<file path="src/rtl/clock_set_pkg.sv">
// clock_set_pkg: states, limits, reset shadow and BCD step/validity helpers for clock_set_ctrl
package clock_set_pkg;
  typedef enum logic [1:0] {RUN, SET_HR, SET_MIN, LOAD} state_t;
  localparam int HOUR_MIN = 1;
  localparam int HOUR_MAX = 12;
  localparam int MIN_MAX = 59;
  localparam logic [7:0] RST_HOUR = 8'h12;
  localparam logic [7:0] RST_MIN = 8'h00;
  localparam logic RST_AM = 1'b1;
  function automatic logic [7:0] bcd2bin(input logic [7:0] bcd);
    return 8'(bcd[7:4]) * 8'd10 + 8'(bcd[3:0]);
  endfunction
  function automatic logic [7:0] bin2bcd(input logic [7:0] b);
    return {4'(b / 8'd10), 4'(b % 8'd10)};
  endfunction
  function automatic logic hour_ok(input logic [7:0] hr);
    return hr[3:0] <= 4'd9 && bcd2bin(hr) >= 8'(HOUR_MIN) && bcd2bin(hr) <= 8'(HOUR_MAX);
  endfunction
  function automatic logic min_ok(input logic [7:0] mn);
    return mn[3:0] <= 4'd9 && bcd2bin(mn) <= 8'(MIN_MAX);
  endfunction
  // 12 wraps to 1; 11 -> 12 flips the AM/PM flag
  function automatic logic [8:0] hour_inc(input logic [7:0] hr, input logic am);
    return {am ^ (bcd2bin(hr) == 8'(HOUR_MAX - 1)),
            bin2bcd((bcd2bin(hr) >= 8'(HOUR_MAX) || bcd2bin(hr) < 8'(HOUR_MIN)) ? 8'(HOUR_MIN) : bcd2bin(hr) + 8'd1)};
  endfunction
  // 59 wraps to 00 with no carry into the hour
  function automatic logic [7:0] min_inc(input logic [7:0] mn);
    return bin2bcd(bcd2bin(mn) >= 8'(MIN_MAX) ? 8'd0 : bcd2bin(mn) + 8'd1);
  endfunction
endpackage

</file>
<file path="src/rtl/clock_set_tick_gen.sv">
// clock_set_tick_gen: blink-phase divider and (with CLOCK_SET_TIMEOUT_EN) 1 Hz seconds divider
module clock_set_tick_gen #(
  parameter int CLK_FREQ = 50_000_000,
  parameter int BLINK_HZ = 2
) (
  input  logic clk,
  input  logic rst,
  input  logic blink_clr,
  output logic blink_tick
`ifdef CLOCK_SET_TIMEOUT_EN
  ,
  input  logic sec_clr,
  output logic sec_tick
`endif
);
  localparam int BLINK_DIV = (CLK_FREQ / (2 * BLINK_HZ)) > 1 ? CLK_FREQ / (2 * BLINK_HZ) : 1;
  localparam int BW = $clog2(BLINK_DIV + 1);
  logic [BW-1:0] bcnt;
  assign blink_tick = bcnt == BW'(BLINK_DIV - 1);
  // blink divider restarts whenever the phase is forced so the first half-period is full length
  always_ff @(posedge clk)
    bcnt <= (rst || blink_clr || blink_tick) ? '0 : bcnt + BW'(1);
`ifdef CLOCK_SET_TIMEOUT_EN
  localparam int SEC_DIV = CLK_FREQ > 1 ? CLK_FREQ : 1;
  localparam int SW = $clog2(SEC_DIV + 1);
  logic [SW-1:0] scnt;
  assign sec_tick = scnt == SW'(SEC_DIV - 1);
  // seconds divider restarts on every button press and state entry
  always_ff @(posedge clk)
    scnt <= (rst || sec_clr || sec_tick) ? '0 : scnt + SW'(1);
`endif
endmodule

</file>
<file path="src/rtl/clock_set_ctrl.sv">
// clock_set_ctrl: button-driven time-setting FSM for the 12-hour BCD clock; optional edit timeout via CLOCK_SET_TIMEOUT_EN
module clock_set_ctrl
  import clock_set_pkg::*;
#(
  parameter int CLK_FREQ = 50_000_000,
  parameter int BLINK_HZ = 2,
  parameter int TIMEOUT_S = 10
) (
  input  logic       clk,
  input  logic       rst,
  input  logic       btn_mode,
  input  logic       btn_inc,
  input  logic [3:0] cur_hour_tens,
  input  logic [3:0] cur_hour_units,
  input  logic [3:0] cur_min_tens,
  input  logic [3:0] cur_min_units,
  input  logic       cur_is_am,
  output logic       run_en,
  output logic       load_valid,
  input  logic       load_ready,
  output logic [3:0] set_hour_tens,
  output logic [3:0] set_hour_units,
  output logic [3:0] set_min_tens,
  output logic [3:0] set_min_units,
  output logic       set_is_am,
  output logic       blink_hour,
  output logic       blink_min,
  output logic       busy
);
  state_t state;
  logic [7:0] hr, mn;
  logic am, phase, ph_n, edit, blink_tick, timeout;
  assign edit = state == SET_HR || state == SET_MIN;
  assign ph_n = blink_tick ? ~phase : phase;
  assign {set_hour_tens, set_hour_units} = hr;
  assign {set_min_tens, set_min_units} = mn;
  assign set_is_am = am;
`ifdef CLOCK_SET_TIMEOUT_EN
  localparam int TW = $clog2(TIMEOUT_S + 1);
  logic sec_tick, sec_clr;
  logic [TW-1:0] to_cnt;
  assign sec_clr = btn_mode | btn_inc | ~edit;
  assign timeout = sec_tick && to_cnt == TW'(TIMEOUT_S - 1);
  // idle seconds spent in an edit state
  always_ff @(posedge clk)
    to_cnt <= (rst || sec_clr) ? '0 : sec_tick ? to_cnt + TW'(1) : to_cnt;
  clock_set_tick_gen #(.CLK_FREQ(CLK_FREQ), .BLINK_HZ(BLINK_HZ)) u_tick (
    .clk(clk), .rst(rst), .blink_clr(btn_mode | btn_inc), .blink_tick(blink_tick),
    .sec_clr(sec_clr), .sec_tick(sec_tick));
`else
  assign timeout = 1'b0;
  clock_set_tick_gen #(.CLK_FREQ(CLK_FREQ), .BLINK_HZ(BLINK_HZ)) u_tick (
    .clk(clk), .rst(rst), .blink_clr(btn_mode | btn_inc), .blink_tick(blink_tick));
`endif
  // edit FSM; mode beats inc, buttons are ignored in LOAD, timeout abandons the edit without loading
  always_ff @(posedge clk) begin
    if (rst) begin
      state <= RUN;
      run_en <= 1'b1;
      load_valid <= 1'b0;
      busy <= 1'b0;
      blink_hour <= 1'b0;
      blink_min <= 1'b0;
      phase <= 1'b0;
      hr <= RST_HOUR;
      mn <= RST_MIN;
      am <= RST_AM;
    end else begin
      case (state)
        RUN: if (btn_mode) begin
          state <= SET_HR;
          run_en <= 1'b0;
          busy <= 1'b1;
          phase <= 1'b1;
          blink_hour <= 1'b1;
          hr <= hour_ok({cur_hour_tens, cur_hour_units}) ? {cur_hour_tens, cur_hour_units} : RST_HOUR;
          mn <= min_ok({cur_min_tens, cur_min_units}) ? {cur_min_tens, cur_min_units} : RST_MIN;
          am <= cur_is_am;
        end
        SET_HR: if (btn_mode) begin
          state <= SET_MIN;
          phase <= 1'b1;
          blink_hour <= 1'b0;
          blink_min <= 1'b1;
        end else if (btn_inc) begin
          {am, hr} <= hour_inc(hr, am);
          phase <= 1'b1;
          blink_hour <= 1'b1;
        end else if (timeout) begin
          state <= RUN;
          run_en <= 1'b1;
          busy <= 1'b0;
          blink_hour <= 1'b0;
        end else begin
          phase <= ph_n;
          blink_hour <= ph_n;
        end
        SET_MIN: if (btn_mode) begin
          state <= LOAD;
          load_valid <= 1'b1;
          blink_min <= 1'b0;
        end else if (btn_inc) begin
          mn <= min_inc(mn);
          phase <= 1'b1;
          blink_min <= 1'b1;
        end else if (timeout) begin
          state <= RUN;
          run_en <= 1'b1;
          busy <= 1'b0;
          blink_min <= 1'b0;
        end else begin
          phase <= ph_n;
          blink_min <= ph_n;
        end
        LOAD: if (load_ready) begin
          state <= RUN;
          load_valid <= 1'b0;
          run_en <= 1'b1;
          busy <= 1'b0;
        end
      endcase
    end
  end
endmodule

</file>
<file path="config.mk">
export PLATFORM = ihp-sg13g2
export DESIGN_NAME = clock_set_ctrl
export DESIGN_NICKNAME = d
export VERILOG_FILES = /design/src/rtl/clock_set_pkg.sv /design/src/rtl/clock_set_tick_gen.sv /design/src/rtl/clock_set_ctrl.sv
export SDC_FILE = /design/constraint.sdc
export NUM_CORES = 1
export LEC_CHECK = 0
export BUFFER_PORTS_ARGS = -buffer_cell sg13g2_buf_2
export CORE_UTILIZATION = 54
export DETAILED_ROUTE_END_ITERATION = 8
export HOLD_SLACK_MARGIN = 0.08
export PLACE_DENSITY = 0.84
export REMOVE_ABC_BUFFERS = 1
export SYNTH_ARGS = -nofsm -noshare
export SYNTH_HDL_FRONTEND = slang
export SYNTH_HIERARCHICAL = 1
export SYNTH_SLANG_ARGS = --single-unit
</file>
<file path="constraint.sdc">
create_clock -name clk -period 1.6 [get_ports clk]
set_clock_uncertainty 0.2 [all_clocks]
set_input_delay 0.08 -clock clk [delete_from_list [all_inputs] [get_ports clk]]
set_output_delay 0.08 -clock clk [all_outputs]
set_load 0.005 [all_outputs]
</file>
<file path="ihp-sg13g2_excerpts/config.mk">
# Excerpt of ihp-sg13g2/config.mk
# A value set with ?= is a default, which the design's own settings replace.
export DONT_USE_CELLS += \
sg13g2_lgcp_1 \
sg13g2_sighold \
sg13g2_slgcp_1 \
sg13g2_dfrbp_2
export CORE_MARGIN ?= 17.5
export PLACE_DENSITY ?= 0.65
export MIN_ROUTING_LAYER    ?= Metal2
export MAX_ROUTING_LAYER    ?= Metal5
</file>
<file path="ihp-sg13g2_excerpts/tech.lef">
# Excerpt of ihp-sg13g2/lef/sg13g2_tech.lef
LAYER Metal2
  TYPE ROUTING ;
  DIRECTION VERTICAL ;
  PITCH 0.48 ;
  WIDTH 0.20 ;
END Metal2
LAYER Metal3
  TYPE ROUTING ;
  DIRECTION HORIZONTAL ;
  PITCH 0.42 ;
  WIDTH 0.20 ;
END Metal3
LAYER Metal4
  TYPE ROUTING ;
  DIRECTION VERTICAL ;
  PITCH 0.48 ;
  WIDTH 0.20 ;
END Metal4
LAYER Metal5
  TYPE ROUTING ;
  DIRECTION HORIZONTAL ;
  PITCH 0.42 ;
  WIDTH 0.20 ;
END Metal5
# Excerpt of ihp-sg13g2/lef/sg13g2_stdcell.lef
SITE CoreSite
  CLASS CORE ;
  SIZE 0.48 BY 3.78 ;
END CoreSite
</file>
<file path="ihp-sg13g2_excerpts/setRC.tcl">
# Excerpt of ihp-sg13g2/setRC.tcl
# kohm/um and pF/um, for estimates until the routed wires are extracted.
set_layer_rc -layer Metal2 -resistance 2.53519E-03 -capacitance 1.69121E-04
set_layer_rc -layer Metal3 -resistance 1.54329E-03 -capacitance 1.82832E-04
set_layer_rc -layer Metal4 -resistance 6.31424E-04 -capacitance 1.66454E-04
set_layer_rc -layer Metal5 -resistance 6.84051E-04 -capacitance 8.57431E-05
set_wire_rc -signal -resistance 2.07259E-03 -capacitance 1.73072E-04
set_wire_rc -clock -resistance 2.48603E-03 -capacitance 1.44812E-04
</file>
<file path="ihp-sg13g2_excerpts/cells.lib">
/* An excerpt, not the whole library; the values are those that the flow read. Cells: for some kinds
   of gate, the type with the most instances after synthesis of the first run. It also covers part
   of the worst setup path after synthesis of the first run. Some of that path's arcs have their
   delay table, with only the index points near the path's slews and loads. Where several tables fit
   an arc's edges, the slowest sets its delay; tables that set no delay on this path are left out.
   Everything else is left out. */
/* ihp-sg13g2/lib/sg13g2_stdcell_typ_1p20V_25C.lib */
library (sg13g2_stdcell_typ_1p20V_25C) {
  delay_model : table_lookup;
  capacitive_load_unit (1,pf);
  leakage_power_unit : "1pW";
  time_unit : "1ns";
  voltage_unit : "1V";
  nom_temperature : 25;
  nom_voltage : 1.2;
  operating_conditions (sg13g2_stdcell_typ_1p20V_25C) {
    process : 1;
    temperature : 25;
    voltage : 1.2;
  }
  lu_table_template (TIMING_DELAY_7x7ds1) {
    variable_1 : input_net_transition;
    variable_2 : total_output_net_capacitance;
  }
  cell (sg13g2_a21oi_1) {
    area : 9.072;
    cell_leakage_power : 114.477;
    pin (Y) {
      direction : "output";
      function : "!((A1*A2)+B1)";
    }
    pin (A1) {
      direction : "input";
      capacitance : 0.00301392;
      rise_capacitance : 0.00298592;
      fall_capacitance : 0.00304192;
    }
    pin (A2) {
      direction : "input";
      capacitance : 0.00304949;
      rise_capacitance : 0.00309582;
      fall_capacitance : 0.00300316;
    }
    pin (B1) {
      direction : "input";
      capacitance : 0.00287829;
      rise_capacitance : 0.0029488;
      fall_capacitance : 0.00280779;
    }
  }
  cell (sg13g2_a221oi_1) {
    area : 14.5152;
    pin (Y) {
      direction : "output";
      function : "!((A1*A2)+(B1*B2)+C1)";
      timing () {
        related_pin : "A2";
        timing_sense : negative_unate;
        timing_type : combinational;
        when : "(A1 * B1 * !B2 * !C1)";
        cell_rise (TIMING_DELAY_7x7ds1) {
          index_1 ("0.0186, 0.0966, 0.174");
          index_2 ("0.001, 0.0234, 0.039");
          values ( \
            "0.118621, 0.318279, 0.455509", \
            "0.148888, 0.349803, 0.48724", \
            "0.16945, 0.373222, 0.510878" \
          );
        }
      }
    }
    pin (A1) {
      direction : "input";
      capacitance : 0.00296655;
      rise_capacitance : 0.00294125;
      fall_capacitance : 0.00299185;
    }
    pin (A2) {
      direction : "input";
      capacitance : 0.00300247;
      rise_capacitance : 0.00305076;
      fall_capacitance : 0.00295419;
    }
    pin (B1) {
      direction : "input";
      capacitance : 0.00292453;
      rise_capacitance : 0.00291621;
      fall_capacitance : 0.00293285;
    }
    pin (B2) {
      direction : "input";
      capacitance : 0.00302059;
      rise_capacitance : 0.00308525;
      fall_capacitance : 0.00295594;
    }
    pin (C1) {
      direction : "input";
      capacitance : 0.0028559;
      rise_capacitance : 0.00293337;
      fall_capacitance : 0.00277843;
    }
  }
  cell (sg13g2_buf_8) {
    area : 23.5872;
    pin (X) {
      direction : "output";
      function : "A";
      timing () {
        related_pin : "A";
        timing_sense : positive_unate;
        timing_type : combinational;
        cell_rise (TIMING_DELAY_7x7ds1) {
          index_1 ("0.0186, 0.0966, 0.174");
          index_2 ("0.001, 0.1872");
          values ( \
            "0.0558704, 0.128711", \
            "0.0936785, 0.167695", \
            "0.118276, 0.194256" \
          );
        }
      }
    }
    pin (A) {
      direction : "input";
      capacitance : 0.00856578;
      rise_capacitance : 0.00870885;
      fall_capacitance : 0.00842272;
    }
  }
  cell (sg13g2_dfrbpq_1) {
    area : 48.9888;
    cell_leakage_power : 510.516;
    pin (Q) {
      direction : "output";
      function : "IQ";
      timing () {
        related_pin : "CLK";
        timing_sense : non_unate;
        timing_type : rising_edge;
        cell_rise (TIMING_DELAY_7x7ds1) {
          index_1 ("0.0186, 0.0966");
          index_2 ("0.001, 0.0234");
          values ( \
            "0.156312, 0.221556", \
            "0.193883, 0.259702" \
          );
        }
      }
    }
    pin (CLK) {
      direction : "input";
      capacitance : 0.00276968;
      rise_capacitance : 0.00296935;
      fall_capacitance : 0.00253673;
    }
    pin (D) {
      direction : "input";
      capacitance : 0.00141962;
      rise_capacitance : 0.00140953;
      fall_capacitance : 0.00142972;
    }
    pin (RESET_B) {
      direction : "input";
      capacitance : 0.00508666;
      rise_capacitance : 0.00509659;
      fall_capacitance : 0.00507838;
    }
    ff (IQ,IQN) {
      clear : "RESET_B'";
      clocked_on : "CLK";
      next_state : "D";
    }
  }
  cell (sg13g2_nand2_1) {
    area : 7.2576;
    pin (Y) {
      direction : "output";
      function : "!(A*B)";
      timing () {
        related_pin : "A";
        timing_sense : negative_unate;
        timing_type : combinational;
        cell_fall (TIMING_DELAY_7x7ds1) {
          index_1 ("0.0966, 0.174, 0.3294");
          index_2 ("0.001, 0.0234");
          values ( \
            "0.0529312, 0.165599", \
            "0.0657727, 0.201198", \
            "0.083334, 0.257155" \
          );
        }
      }
    }
    pin (A) {
      direction : "input";
      capacitance : 0.00288593;
      rise_capacitance : 0.00292764;
      fall_capacitance : 0.00284422;
    }
    pin (B) {
      direction : "input";
      capacitance : 0.00297812;
      rise_capacitance : 0.00309603;
      fall_capacitance : 0.0028602;
    }
  }
  cell (sg13g2_nor2_1) {
    area : 7.2576;
    cell_leakage_power : 82.9235;
    pin (Y) {
      direction : "output";
      function : "!(A+B)";
    }
    pin (A) {
      direction : "input";
      capacitance : 0.00304068;
      rise_capacitance : 0.00301218;
      fall_capacitance : 0.00306918;
    }
    pin (B) {
      direction : "input";
      capacitance : 0.00291906;
      rise_capacitance : 0.00299277;
      fall_capacitance : 0.00284534;
    }
  }
  cell (sg13g2_nor3_2) {
    area : 16.3296;
    pin (Y) {
      direction : "output";
      function : "!(A+B+C)";
      timing () {
        related_pin : "B";
        timing_sense : negative_unate;
        timing_type : combinational;
        cell_fall (TIMING_DELAY_7x7ds1) {
          index_1 ("0.0966, 0.174");
          index_2 ("0.001, 0.0468, 0.078");
          values ( \
            "0.0530125, 0.125909, 0.163097", \
            "0.0680966, 0.161696, 0.204908" \
          );
        }
      }
    }
    pin (A) {
      direction : "input";
      capacitance : 0.00575969;
      rise_capacitance : 0.00569391;
      fall_capacitance : 0.00582547;
    }
    pin (B) {
      direction : "input";
      capacitance : 0.0057518;
      rise_capacitance : 0.00575015;
      fall_capacitance : 0.00575344;
    }
    pin (C) {
      direction : "input";
      capacitance : 0.00557185;
      rise_capacitance : 0.00574315;
      fall_capacitance : 0.00540054;
    }
  }
  cell (sg13g2_o21ai_1) {
    area : 9.072;
    cell_leakage_power : 126.64;
    pin (Y) {
      direction : "output";
      function : "!((A1+A2)*B1)";
    }
    pin (A1) {
      direction : "input";
      capacitance : 0.00337155;
      rise_capacitance : 0.00346418;
      fall_capacitance : 0.00327892;
    }
    pin (A2) {
      direction : "input";
      capacitance : 0.0033406;
      rise_capacitance : 0.00352754;
      fall_capacitance : 0.00315366;
    }
    pin (B1) {
      direction : "input";
      capacitance : 0.00320963;
      rise_capacitance : 0.00329962;
      fall_capacitance : 0.00311964;
    }
  }
  cell (sg13g2_xor2_1) {
    area : 14.5152;
    pin (X) {
      direction : "output";
      function : "(A^B)";
      timing () {
        related_pin : "A";
        timing_sense : non_unate;
        timing_type : combinational;
        cell_rise (TIMING_DELAY_7x7ds1) {
          index_1 ("0.0186, 0.0966");
          index_2 ("0.0234, 0.039");
          values ( \
            "0.190667, 0.281033", \
            "0.223767, 0.314427" \
          );
        }
      }
    }
    pin (A) {
      direction : "input";
      capacitance : 0.00574527;
      rise_capacitance : 0.00581365;
      fall_capacitance : 0.00567688;
    }
    pin (B) {
      direction : "input";
      capacitance : 0.00513561;
      rise_capacitance : 0.00521677;
      fall_capacitance : 0.00505445;
    }
  }
}
</file>
# After elaboration in Yosys (flattened, before gate mapping)
# Cells that the tools add are included.
[totals]
elab_cells = 108
ff_bits = 49
out_inout_bits = 22
input_bits = 22
[op_classes]
eq_ne = 13
add_sub_neg = 7
n_bitwise = 4
div_mod_pow = 4
n_mul = 4
mux = 36
reduce_logical = 21
magnitude_cmp = 8
[ops]
columns = ["cell", "count"]
rows = [
  ["$mux 8", 10],
  ["$add 8x4->8", 4],
  ["$pmux 8 s2", 2],
  ["$mul 4x3->7 const B", 4],
  ["$add 24x1->24 const B", 1],
  ["$eq 24x24->1 const B", 1],
  ["$add 8x1->8 const B", 2],
  ["$div 8x4->8 const B", 2],
  ["$mod 8x4->8 const B", 2],
  ["$ne 2x2->1 const B", 8],
  ["$mux 1", 12],
  ["$pmux 1 s2", 6],
  ["$reduce_and 4->1", 3],
  ["$reduce_and 3->1", 3],
  ["$eq 8x4->1 const B", 1],
  ["$ge 8x1->1 const B", 1],
  ["$ge 8x4->1 const B", 1],
  ["$ge 8x6->1 const B", 1],
  ["$le 4x4->1 const B", 2],
  ["$le 8x4->1 const B", 1],
  ["$le 8x6->1 const B", 1],
  ["$lt 8x1->1 const B", 1],
  ["$mux 2", 4],
  ["$pmux 2 s4", 1],
  ["13 further kinds", 23],
]

# Depth between registers and ports, before layout
# Gate-level depths: netlist of the first run.
[logic_depth]
word_depth = 9
ltp_mapped = 11
mapped_depth_nobuf = 8

# By module
# The synthesis of the first run kept the hierarchy.
[by_module_without_submodules]
columns = ["mod", "area_each_um2", "cells_each", "seq_area_each_um2", "instances"]
rows = [
  ["clock_set_ctrl", 3985.9, 320, 1028.8, 1],
  ["clock_set_tick_gen", 2344.2, 139, 1175.7, 1],
]

# Worst setup path before layout of the first run
# No wires, ideal clock.
[synth_path]
path_kind = "register to register"
from = "register mn[4]"
to = "register mn[2]"
path_slack_ns = -0.138
arrival_ns = 1.414
t_required_ns = 1.276
setup_ns = 0.124
path_stages_with_launch = 12
n_path_buf = 3
period_less_slack_ns = 1.738
cell_sequence = "dfrbpq_1 > buf_8 > buf_4 > nor2_1 > a21o_1 > a221oi_1 > nand3_1 > buf_2 > xor2_1 > nand2_1 > a221oi_1 > nor3_2"
[synth_between]
elab_chain_len = 8
word_cells_on_any_way = 9
cone_classes = "add/sub: 2; mul: 1; div: 1; order compare: 1; mux: 4"
[synth_rtl]
columns = ["item", "line", "text"]
rows = [
  ["start: declaration", "clock_set_ctrl.sv:31", "logic [7:0] hr, mn;"],
  ["start signal: assignment", "clock_set_ctrl.sv:77", "mn <= min_ok({cur_min_tens, cur_min_units}) ? {cur_min_tens, cur_min_units} : RST_MIN;"],
  ["start signal: assignment", "clock_set_ctrl.sv:103", "mn <= min_inc(mn);"],
  ["$mul 4x3->7 *", "clock_set_pkg.sv:11", "return 8'(bcd[7:4]) * 8'd10 + 8'(bcd[3:0]);"],
  ["$add 8x4->8 *", "clock_set_pkg.sv:11", ""],
  ["$add 8x1->8 / $ge 8x6->1 (equally long branches)", "clock_set_pkg.sv:29", "return bin2bcd(bcd2bin(mn) >= 8'(MIN_MAX) ? 8'd0 : bcd2bin(mn) + 8'd1);"],
  ["$mux 8 *", "clock_set_pkg.sv:29", ""],
  ["$mod 8x4->8 *", "clock_set_pkg.sv:14", "return {4'(b / 8'd10), 4'(b % 8'd10)};"],
  ["$mux 8 *", "clock_set_ctrl.sv:102", "end else if (btn_inc) begin"],
  ["$mux 8 *", "clock_set_ctrl.sv:98", "SET_MIN: if (btn_mode) begin"],
  ["$pmux 8 s2 *", "clock_set_ctrl.sv:69", "case (state)"],
]
# Every way passes the cells marked *; elsewhere a longest branch is shown, timed or not. The select of a mux whose other input is x is not followed.
# A chain may end at the register's enable or synchronous reset.

# Worst setup path in the final report of the first run
[layout_path]
from = "register mn[2]"
to = "register mn[4]"
[layout_between]
elab_chain_len = 7
word_cells_on_any_way = 8
cone_classes = "add/sub: 2; div: 1; order compare: 1; mux: 4"
[layout_rtl]
columns = ["item", "line"]
rows = [
  ["$add 8x4->8 *", "clock_set_pkg.sv:11"],
  ["$add 8x1->8 / $ge 8x6->1 (equally long branches)", "clock_set_pkg.sv:29"],
  ["$mux 8 *", "clock_set_pkg.sv:29"],
  ["$div 8x4->8 *", "clock_set_pkg.sv:14"],
  ["$mux 8 *", "clock_set_ctrl.sv:102"],
  ["$mux 8 *", "clock_set_ctrl.sv:98"],
  ["$pmux 8 s2 *", "clock_set_ctrl.sv:69"],
]
# Marks and branches as above.

# Use of the excerpt's cells after synthesis of the first run
[synth_cells_by_type]
columns = ["cell_type", "count", "area_um2"]
rows = [
  ["dfrbpq_1", 45, 2204.5],
  ["o21ai_1", 44, 399.2],
  ["a21oi_1", 43, 390.1],
  ["nor2_1", 43, 312.1],
  ["nand2_1", 30, 217.7],
  ["a221oi_1", 18, 261.3],
  ["xor2_1", 11, 159.7],
  ["buf_8", 6, 141.5],
  ["nor3_2", 2, 32.7],
  ["other types (25)", 217, 2211.4],
  ["all cells", 459, 6330.1],
]

# Slew, load and delay along the worst setup path after synthesis of the first run
# No wires, ideal clock.
[synth_path_start]
path_kind = "register to register"
launch_clock_arrival_ns = 0.0000
[synth_path_arcs]
columns = ["cell_type", "arc", "edges", "input_transition_ns", "output_load_pF", "arc_delay_ns"]
rows = [
  ["dfrbpq_1", "CLK->Q", "rise->rise", 0.0000, 0.0137, 0.1843],
  ["buf_8", "A->X", "rise->rise", 0.0659, 0.0334, 0.0916],
  ["buf_4", "A->X", "rise->rise", 0.0320, 0.0297, 0.1016],
  ["nor2_1", "A->Y", "rise->fall", 0.0468, 0.0026, 0.0388],
  ["a21o_1", "B1->X", "fall->fall", 0.0279, 0.0030, 0.0997],
  ["a221oi_1", "A2->Y", "fall->rise", 0.0276, 0.0058, 0.1651],
  ["nand3_1", "A->Y", "rise->fall", 0.1423, 0.0026, 0.0902],
  ["buf_2", "A->X", "fall->fall", 0.0677, 0.0213, 0.1115],
  ["xor2_1", "A->X", "fall->rise", 0.0463, 0.0239, 0.2055],
  ["nand2_1", "A->Y", "rise->fall", 0.2234, 0.0030, 0.0842],
  ["a221oi_1", "A2->Y", "fall->rise", 0.0635, 0.0058, 0.1785],
  ["nor3_2", "B->Y", "rise->fall", 0.1422, 0.0014, 0.0627],
]
[synth_path_end]
arrival_ns = 1.4137
t_required_ns = 1.2759
path_slack_ns = -0.1378

==> impl_metrics.toml, run 1 <==
[layout]
drive_gt1_share_pct = 15.6
fin_nets = 700
nFillCells = 504
instances_no_fill = 679
n_antenna_cell = 0
final_cell_mix = "buf_1 (107), buf_2 (55), tiehi (45)"
layout_commonest_cell = "buf_1"
area_growth_pct = 32.2

[global_route]
grt_overflow_total = 0
antenna_found_initial = 0
grt_pass1_wl_mm = 24.1
grt_max_degree = 9
grt_usage_pct = 10.2
grt_pass1_vias = 3897

[setup_path]
cp-endpoint = "mn[4]"
worstRegToRegCells = 11
rrSetupSlack_ps = -300
setup.worst_path.class = "reg2reg"
arrival_ps = 1800
cp_top_family = "compound AO/OA/AOI/OAI gates"
worstPathMaxFanout = 6
slowest_delay_ps = 240
timing.critical_path.buf_inv = 3
endpoint_kind = "flop"
crit_chain = "buf_2, nand2_2, a22oi_1, a22oi_1, a221oi_1, buf_2, buf_8, nand3b_1, a221oi_1, o21ai_1, o21ai_1"
rr_startpoint = "mn[2]"
setup.worst_path.start = "mn[2]"
rr_endpoint = "mn[4]"
critical_path.slowest_cell = "dfrbpq_2"
start_kind = "flop"
cp.required_ps = 1500
cp.depth = 11

[place]
gp_congestion = 0.511
numPortBuffers = 39
dp.cells = 622
dp_hpwl_mm = 11.0

[pwr]
finalPower_mw = 2.96
pwr-share-comb_pct = 29.4
power.switching_mw = 0.761
p_int_mw = 2.20
p_per_area_mw_per_mm2 = 354
ir_drop_mv = 4.13
p_clk_share_pct = 16.0
seqPwrFrac_pct = 54.6
swShare_pct = 25.7
p_leak_nw = 248

[floorplanning]
die_area_sq_mm = 0.0205
initial_utilization_pct = 55.4
rows = 28
die_h_microns = 143
ioPinCount = 44
fp.coreArea_sq_mm = 0.0114
fp.dieW_microns = 143
taps = 0

[clock_tree]
clk_path_buf_depth = 2
insertion_delay_ps = 220
numCtsBuffers = 9
cts_root_buffer = "buf_4"
clock-sinks = 45
htree_num_levels = 3
cts_tree = "built"
clk_pin_slew_ps = 50

[logic_synthesis]
synth-seq-cells = 45
netlist_area_sq_mm = 0.00633
synth-warning-count = 4
synth_area_per_cell_sq_um = 13.8
synth_top_area_share_pct = 34.8
synthCells = 459
synth.yosys.seq_area_share_pct = 34.8
yosys.area.top_type = "dfrbpq_1"
synth_cell_type_count = 34
synth.area.top_cells = "dfrbpq_1 (35%), o21ai_1 (6.3%), a21oi_1 (6.2%)"

[routing]
drc = 0
via_per_inst = 6.22
metal2_length_mm = 8.52
wl_per_cell_microns = 23.3
ant_nets = 0
drt_iter0_drc = 344
metal3_wirelength_mm = 5.72
dr.pass1.iters = 4
route.metal4.wl_mm = 1.53
wirelength_mm = 15.8
vias = 4223

[sta]
fmax_ghz = 0.527
worstMarginPinSlew_ps = 316
drv_fanout = 0
rsz0062_at_grt = "true"
relSlewSlack_pct = 87.4
finalCritPeriodShare_pct = 119
fin_ws_ps = -299
slew_viol_final = 0
hold_viol_final = 0
finalSetupViolations = 7
post-route-min-period_ps = 1900
holdWs_ps = 121

[outcome]
status = "complete, but fails checks"
failed_checks = "negative setup slack"

[worst_hold_path]
min_path_type = "reg2reg"

[flow_run]
drv_cap = 0
-- worst reg2reg max path, stage delays in order (launching register included) --
cell and delay, ps:
dfrbpq_2 240, buf_2 110, nand2_2 50, a22oi_1 180, a22oi_1 160, a221oi_1 180, buf_2 130, buf_8 90
nand3b_1 90, a221oi_1 200, o21ai_1 100, o21ai_1 50
-- cell type report --
type | instances | area (sq um) | area share (%)
multi-input combinational | 359 | 3710 | 44.3
sequential | 45 | 2240 | 26.7
timing repair buffer | 191 | 1800 | 21.5
tie | 49 | 356 | 4.25
clock buffer | 9 | 131 | 1.56
inverter | 23 | 125 | 1.50
clock inverter | 3 | 16.3 | 0.195
-- layer usage --
layer | vias to the layer above | share of wire, % | global-route usage [%]
Metal4 | 6 | 9.7 | 0.863
Metal3 | 259 | 36 | 13.4
Metal2 | 1901 | 54 | 28.5
Metal5 | - | 0.22 | 0
Metal1 | 2057 | - | -
-- metrics by stage --
stage          setup WS [ps]  cell area, sq um  TNS, ps  util [%]
3_5_place_dp            -295              7510    -1840      65.7
4_1_cts                 -211              8100    -1260      70.9
2_1_floorplan           -574              6330    -2620         -
3_3_place_gp            -238              7510    -1330      65.7
6_report                -299              8370    -1790      73.2
5_1_grt                 -370              8370    -2400      73.2
-- timing repair --
item,CTS,global route
endpoints found under the setup margin,7,10
setup buffers,7,18
cloned,0,0
pin swaps,6,32
hold endpoints to repair,24,0
hold buffers,22,0
resized for setup,13,30
-- synthesized netlist by cell type --
cell type / count
a21o_1: 12
and4_1: 4
tielo: 1
nand3_1: 17
or4_1: 8
xor2_1: 11
buf_2: 6
nor4_1: 4
a221oi_1: 18
a22oi_1: 9
and2_1: 12
nor3_2: 2
dfrbpq_1: 45
and3_1: 6
inv_1: 23
a21oi_1: 43
nand4_1: 14
tiehi: 2
xnor2_1: 16
o21ai_1: 44
buf_4: 2
or3_1: 7
nor2b_1: 9
nor2_1: 43
mux2_1: 1
nand2b_1: 12
buf_8: 6
nor3_1: 15
or2_1: 10
nand3b_1: 9
nor2b_2: 1
nand2_1: 30
or3_2: 2
buf_1: 15
-- kinds of logic after synthesis --
family          Yosys count  synth area share (%)
other cells               3                 0.344
xor+xnor                 27                  6.19
buf+inv                  52                  7.25
compound gates          126                  20.5
simple gates            205                  30.6
mux                       1                 0.287
flops                    45                  34.8
-- power by group through the flow --
stage	Combinational, mW	Sequential [mW]	Clock [mW]
3_5_place_dp	0.684	1.63	0
3_3_place_gp	0.655	1.63	0
6_report	0.872	1.62	0.475
2_1_floorplan	0.365	1.64	0
4_1_cts	0.745	1.61	0.483
5_1_grt	0.937	1.62	0.526
-- how the worst min path moves through the flow --
stage	from	cells past startpoint	slack [ps]	end
global placement	rst	2	60	hr[3]
CTS	load_valid	2	120	load_valid
global route	u_tick/bcnt[21]	2	130	u_tick/bcnt[21]
detailed placement	rst	2	80	hr[3]
finish	u_tick/bcnt[21]	2	120	u_tick/bcnt[21]
floorplan	rst	1	-70	state[0]
-- flip-flops by register name (all words and copies together), names as in the netlist, 2 cells and up --
| name | flops |
|---|---|
| hr | 5 |
| state | 2 |
| mn | 7 |
| u_tick/bcnt | 24 |
No activity file was read; power rests on OpenSTA's default activity.
==> inputs of run 2 (changes only) <==
--- a/config.mk
+++ b/config.mk
@@ -6,10 +6,11 @@
 export NUM_CORES = 1
 export LEC_CHECK = 0
 export BUFFER_PORTS_ARGS = -buffer_cell sg13g2_buf_2
+export CORE_ASPECT_RATIO = 0.6
 export CORE_UTILIZATION = 54
 export DETAILED_ROUTE_END_ITERATION = 8
 export HOLD_SLACK_MARGIN = 0.08
-export PLACE_DENSITY = 0.84
+export PLACE_DENSITY = 0.83
 export REMOVE_ABC_BUFFERS = 1
 export SYNTH_ARGS = -nofsm -noshare
 export SYNTH_HDL_FRONTEND = slang
==> impl_metrics.toml, run 2 (synthesized netlist as in run 1, its figures left out) <==
[floorplanning]
die_area_sq_mm = 0.0208
die_h_microns = 119
fp.coreArea_sq_mm = 0.0110
ioPinCount = 44
initial_utilization_pct = 57.3
fp.dieW_microns = 175
taps = 0
rows = 21

[setup_path]
worstRegToRegCells = 13
start_kind = "flop"
rr_endpoint = "mn[4]"
cp.required_ps = 1440
arrival_ps = 1900
rr_startpoint = "mn[4]"
rrSetupSlack_ps = -460
endpoint_kind = "flop"
setup.worst_path.class = "reg2reg"
worstPathMaxFanout = 6

[routing]
via_per_inst = 6.31
metal3_wirelength_mm = 7.46
vias = 4357
drc = 0
metal2_length_mm = 8.52
route.metal4.wl_mm = 1.24
highest-signal-layer = "Metal4"
wl_per_cell_microns = 25.0
ant_nets = 0
drt_iter0_drc = 258
wirelength_mm = 17.2
dr.pass1.iters = 4

[global_route]
grt_pass1_wl_mm = 25.8
grt_overflow_total = 0
grt_max_degree = 9
antenna_found_initial = 0
grt_pass1_vias = 4178
grt_usage_pct = 10.5

[layout]
final_cell_mix = "buf_1 (111), buf_2 (54), tiehi (45)"
n_antenna_cell = 0
top_register = "u_tick/bcnt"
top_regs = "u_tick/bcnt (24), mn (7), hr (5)"
fin_nets = 711
nFillCells = 455
area_growth_pct = 37.3
drive_gt1_share_pct = 16.7
layout_commonest_cell = "buf_1"
instances_no_fill = 690
largest_reg_flops = 24

[sta]
hold_viol_final = 0
worstMarginPinSlew_ps = 286
fmax_ghz = 0.485
post-route-min-period_ps = 2060
finalCritPeriodShare_pct = 129
slew_viol_final = 0
drv_fanout = 0
fin_ws_ps = -461
relSlewSlack_pct = 88.6
finalSetupViolations = 7
rsz0062_at_grt = "true"

[pwr]
ir_drop_mv = 7.79
finalPower_mw = 3.34
p_leak_nw = 213
p_per_area_mw_per_mm2 = 384

[clock_tree]
htree_num_levels = 3
insertion_delay_ps = 170
numCtsBuffers = 9
cts_root_buffer = "buf_8"
clk_pin_slew_ps = 30
clk_path_buf_depth = 2
cts_tree = "built"
clock-sinks = 45

[place]
numPortBuffers = 39
dp.cells = 627
dp_hpwl_mm = 11.7
gp_congestion = 0.537

[worst_hold_path]
hold_start = "u_tick/bcnt[0]"
hold_end = "u_tick/bcnt[0]"
min_path_type = "reg2reg"
hold_path_depth = 1

[flow_run]
drv_cap = 0

[outcome]
status = "complete, but fails checks"
failed_checks = "negative setup slack"
-- run 2: worst max path at each step --
stage | cells after the start | from | slack, ps | to
2_1_floorplan | 8 | mn[2] | -570 | mn[2]
3_3_place_gp | 9 | mn[2] | -440 | mn[3]
3_5_place_dp | 11 | mn[2] | -440 | mn[3]
4_1_cts | 11 | mn[2] | -350 | mn[3]
5_1_grt | 13 | mn[2] | -530 | mn[4]
6_report | 13 | mn[4] | -460 | mn[4]
-- run 2: timing repair --
action                                  4_1_cts  5_1_grt
endpoints found under the setup margin        8       20
endpoints found under the hold margin        21        0
setup buffers                                26       17
hold buffers                                 20        0
resized for setup                            31       26
pin swaps                                    28       25
-- run 2: critical path, stage by stage (launching register included) --
cell and delay, ps:
dfrbpq_2 210, buf_8 90, buf_1 70, a22oi_1 170, a22oi_1 130, a221oi_1 240
buf_8 140, buf_4 100, buf_16 70, buf_2 70, or2_1 90, o21ai_1 60
a221oi_1 170, o21ai_1 120
-- run 2: per-stage QoR --
stage / setup TNS (ps) / area [sq um] / hold slack (ps) / worst slack [ps] / util [%]
6_report: -2280 / 8690 / 114 / -461 / 78.7
5_1_grt: -3440 / 8690 / 129 / -532 / 78.7
4_1_cts: -1570 / 8460 / 114 / -348 / 76.6
3_5_place_dp: -1930 / 7600 / 79.7 / -441 / 68.8
3_3_place_gp: -1720 / 7600 / 80.1 / -443 / 68.8
2_1_floorplan: -2620 / 6330 / -67.3 / -574 / -
-- run 2: where the power goes --
group | internal (mW) | switching (mW)
logic | 0.511 | 0.501
registers | 1.58 | 0.0433
clock network | 0.419 | 0.288
total | 2.51 | 0.833
-- run 2: metal layers --
| metal | GRT usage, % | vias to the layer above |
|---|---|---|
| Metal1 | - | 2084 |
| Metal2 | 26.7 | 2028 |
| Metal3 | 16.6 | 245 |
| Metal4 | 0.157 | 0 |
| Metal5 | 0 | - |
-- run 2: area by class of cell --
| cell class | count | area, sq um | area share, % |
|---|---|---|---|
| Inverter | 23 | 125 | 1.44 |
| Sequential cell | 45 | 2230 | 25.6 |
| Timing Repair Buffer | 202 | 2030 | 23.3 |
| Multi-Input combinational cell | 359 | 3730 | 42.9 |
| Clock inverter | 3 | 16.3 | 0.188 |
| Clock buffer | 9 | 212 | 2.44 |
| Tie cell | 49 | 356 | 4.09 |
==> inputs of run 3 (changes only) <==
--- a/config.mk
+++ b/config.mk
@@ -7,12 +7,11 @@
 export LEC_CHECK = 0
 export BUFFER_PORTS_ARGS = -buffer_cell sg13g2_buf_2
 export CORE_ASPECT_RATIO = 0.6
-export CORE_UTILIZATION = 54
+export CORE_UTILIZATION = 53
 export DETAILED_ROUTE_END_ITERATION = 8
 export HOLD_SLACK_MARGIN = 0.08
-export PLACE_DENSITY = 0.83
+export PLACE_DENSITY = 0.82
 export REMOVE_ABC_BUFFERS = 1
 export SYNTH_ARGS = -nofsm -noshare
 export SYNTH_HDL_FRONTEND = slang
-export SYNTH_HIERARCHICAL = 1
 export SYNTH_SLANG_ARGS = --single-unit
==> impl_metrics.toml, run 3 <==
[logic_synthesis]
synth_ff_type = "dfrbpq_1"
netlist_area_sq_mm = 0.00579
synth-warning-count = 1
synth_top_area_share_pct = 38.1
synth-seq-cells = 45
synth.most_common_cell = "nor2_1"
synthCells = 420
synth.area.top_cells = "dfrbpq_1 (38%), nor2_1 (5.9%), o21ai_1 (5.2%)"
synthTopCellsByCount = "nor2_1 (47), dfrbpq_1 (45), nand2_1 (33), o21ai_1 (33), a21oi_1 (30)"
yosys.area.top_type = "dfrbpq_1"
synth_area_per_cell_sq_um = 13.8
synth_cell_type_count = 32
synth.yosys.seq_area_share_pct = 38.1

[layout]
post-route-util_pct = 78.8
top_register = "u_tick.bcnt"
layout_commonest_cell = "buf_1"
n_antenna_cell = 0
top_regs = "u_tick.bcnt (24), mn (7), hr (5)"
final_cell_mix = "buf_1 (133), buf_2 (56), tiehi (45)"
area_growth_pct = 45.4
largest_reg_flops = 24
fin_nets = 694
instances_no_fill = 673
drive_gt1_share_pct = 20.8

[setup_path]
setup.worst_path.class = "reg2reg"
rr_startpoint = "mn[5]"
cp-endpoint = "mn[1]"
worstRegToRegCells = 12
rrSetupSlack_ps = -660
worstPathMaxFanout = 6
cp.depth = 12
cp_top_family = "compound AO/OA/AOI/OAI gates"
critical_path.slowest_cell = "dfrbpq_2"
rr_endpoint = "mn[1]"
setup.worst_path.start = "mn[5]"
endpoint_kind = "flop"
crit_chain = "o21ai_1, nand3_1, buf_1, a21o_1, a21oi_1, mux2_1, o21ai_1, buf_2, and2_2, a221oi_1, a21o_1, a21oi_2"
cp.required_ps = 1520
arrival_ps = 2180
slowest_delay_ps = 230
start_kind = "flop"
timing.critical_path.buf_inv = 2

[routing]
via_per_inst = 6.56
drc = 0
drt_iter0_drc = 363
ant_nets = 0
wirelength_mm = 19.4
vias = 4413
dr.pass1.iters = 4
wl_per_cell_microns = 28.8

[worst_hold_path]
min_path_type = "reg2reg"
hold_start = "busy"

[sta]
fin_ws_ps = -660
worstMarginPinSlew_ps = 217
rsz0062_at_grt = "true"
finalSetupViolations = 34
slew_viol_final = 0
post-route-min-period_ps = 2260
finalCritPeriodShare_pct = 141
drv_fanout = 0
fmax_ghz = 0.442
relSlewSlack_pct = 91.3
hold_viol_final = 0

[clock_tree]
numCtsBuffers = 9
clk_pin_slew_ps = 50
cts_tree = "built"
insertion_delay_ps = 240
clock-sinks = 45
cts_root_buffer = "buf_4"
clk_path_buf_depth = 2
htree_num_levels = 3

[floorplanning]
fp.dieW_microns = 170
die_h_microns = 116
die_area_sq_mm = 0.0197
rows = 21
fp.coreArea_sq_mm = 0.0107
taps = 0
ioPinCount = 44
initial_utilization_pct = 54.2

[global_route]
grt_pass1_wl_mm = 25.2
antenna_found_initial = 0
grt_max_degree = 9
grt_pass1_vias = 3968
grt_overflow_total = 0
grt_usage_pct = 10.9

[pwr]
finalPower_mw = 2.76
seqPwrFrac_pct = 57.8
ir_drop_mv = 3.27
p_clk_share_pct = 18.2
power.switching_mw = 0.701
p_int_mw = 2.06
pwr-share-comb_pct = 24.0
swShare_pct = 25.4
p_leak_nw = 218
p_per_area_mw_per_mm2 = 329

[place]
dp.cells = 586
gp_congestion = 0.497
dp_hpwl_mm = 9.69
numPortBuffers = 39
place_ws_ps = -447

[outcome]
failed_checks = "negative setup slack"
status = "complete, but fails checks"

[flow_run]
drv_cap = 0
==> run 3: cell count changes after synthesis, moves of 6 or more <==
cell	change
a21oi_1	-13
o21ai_1	-11
a221oi_1	-8
nand3b_1	-7
or3_1	-7
xor2_1	+7
buf_1	+6
or4_1	-6
==> run 3: final cells by class <==
cell class | instances | area, sq um
sequential | 45 | 2220
multi-input combinational | 317 | 3320
clock inverter | 3 | 16.3
tie | 49 | 356
inverter | 21 | 116
fill | 364 | 2260
timing repair buffer | 229 | 2260
clock buffer | 9 | 131
==> run 3: kinds of logic after synthesis <==
group / after synthesis / share of synthesized area [%]
AND/OR/NAND/NOR: 188 / 28.3
AO/OA/AOI/OAI: 94 / 16.6
buffers and inverters: 56 / 7.68
flip-flops: 45 / 38.1
XOR/XNOR: 31 / 7.78
multiplexers: 4 / 1.25
other: 2 / 0.251
==> run 3: metrics by stage <==
step | hold WS (ps) | instance area [sq um] | setup TNS, ps
after global placement | 30.0 | 7010 | -2420
after global routing | 155 | 8410 | -11170
after CTS | 124 | 7930 | -2820
after detailed placement | 50.0 | 7010 | -3290
final | 132 | 8410 | -7930
after floorplan | -67.3 | 5800 | -3820
==> run 3: layer usage <==
metal,wire (microns),global-route usage [%],up-vias
Metal1,-,-,1933
Metal2,8530,27.5,2004
Metal3,7340,15.9,458
Metal4,3460,1.49,18
Metal5,72,0,-
==> run 3: timing repair <==
item | in CTS | in global routing
setup endpoints to repair | 16 | 37
endpoints found under the hold margin | 25 | 0
resized for setup | 28 | 61
pin swaps | 26 | 39
hold buffers | 24 | 0
setup buffers | 38 | 27
==> run 3: power by group through the flow <==
stage | clock (mW) | combinational [mW] | sequential [mW]
after floorplan | 0 | 0.242 | 1.62
after global placement | 0 | 0.435 | 1.61
after detailed placement | 0 | 0.454 | 1.61
after CTS | 0.482 | 0.523 | 1.59
after global routing | 0.539 | 0.704 | 1.60
final | 0.504 | 0.663 | 1.60
==> run 3: how the worst min path moves through the flow <==
stage	endpoint	cells after the start	slack [ps]
5_1_grt	busy	2	160
3_5_place_dp	u_tick.bcnt[3]	2	50
2_1_floorplan	blink_min	1	-70
6_report	busy	2	130
4_1_cts	busy	2	120
3_3_place_gp	u_tick.bcnt[3]	2	30
==> run 3: worst reg2reg max path: cells and delay by family, from the launching register on <==
family | cells | stage delay, ps
and+or+nand+nor | 2 | 310
muxes | 1 | 150
buffers and inverters | 2 | 250
DFF | 1 | 230
AOI/OAI and AO/OA | 7 | 1020
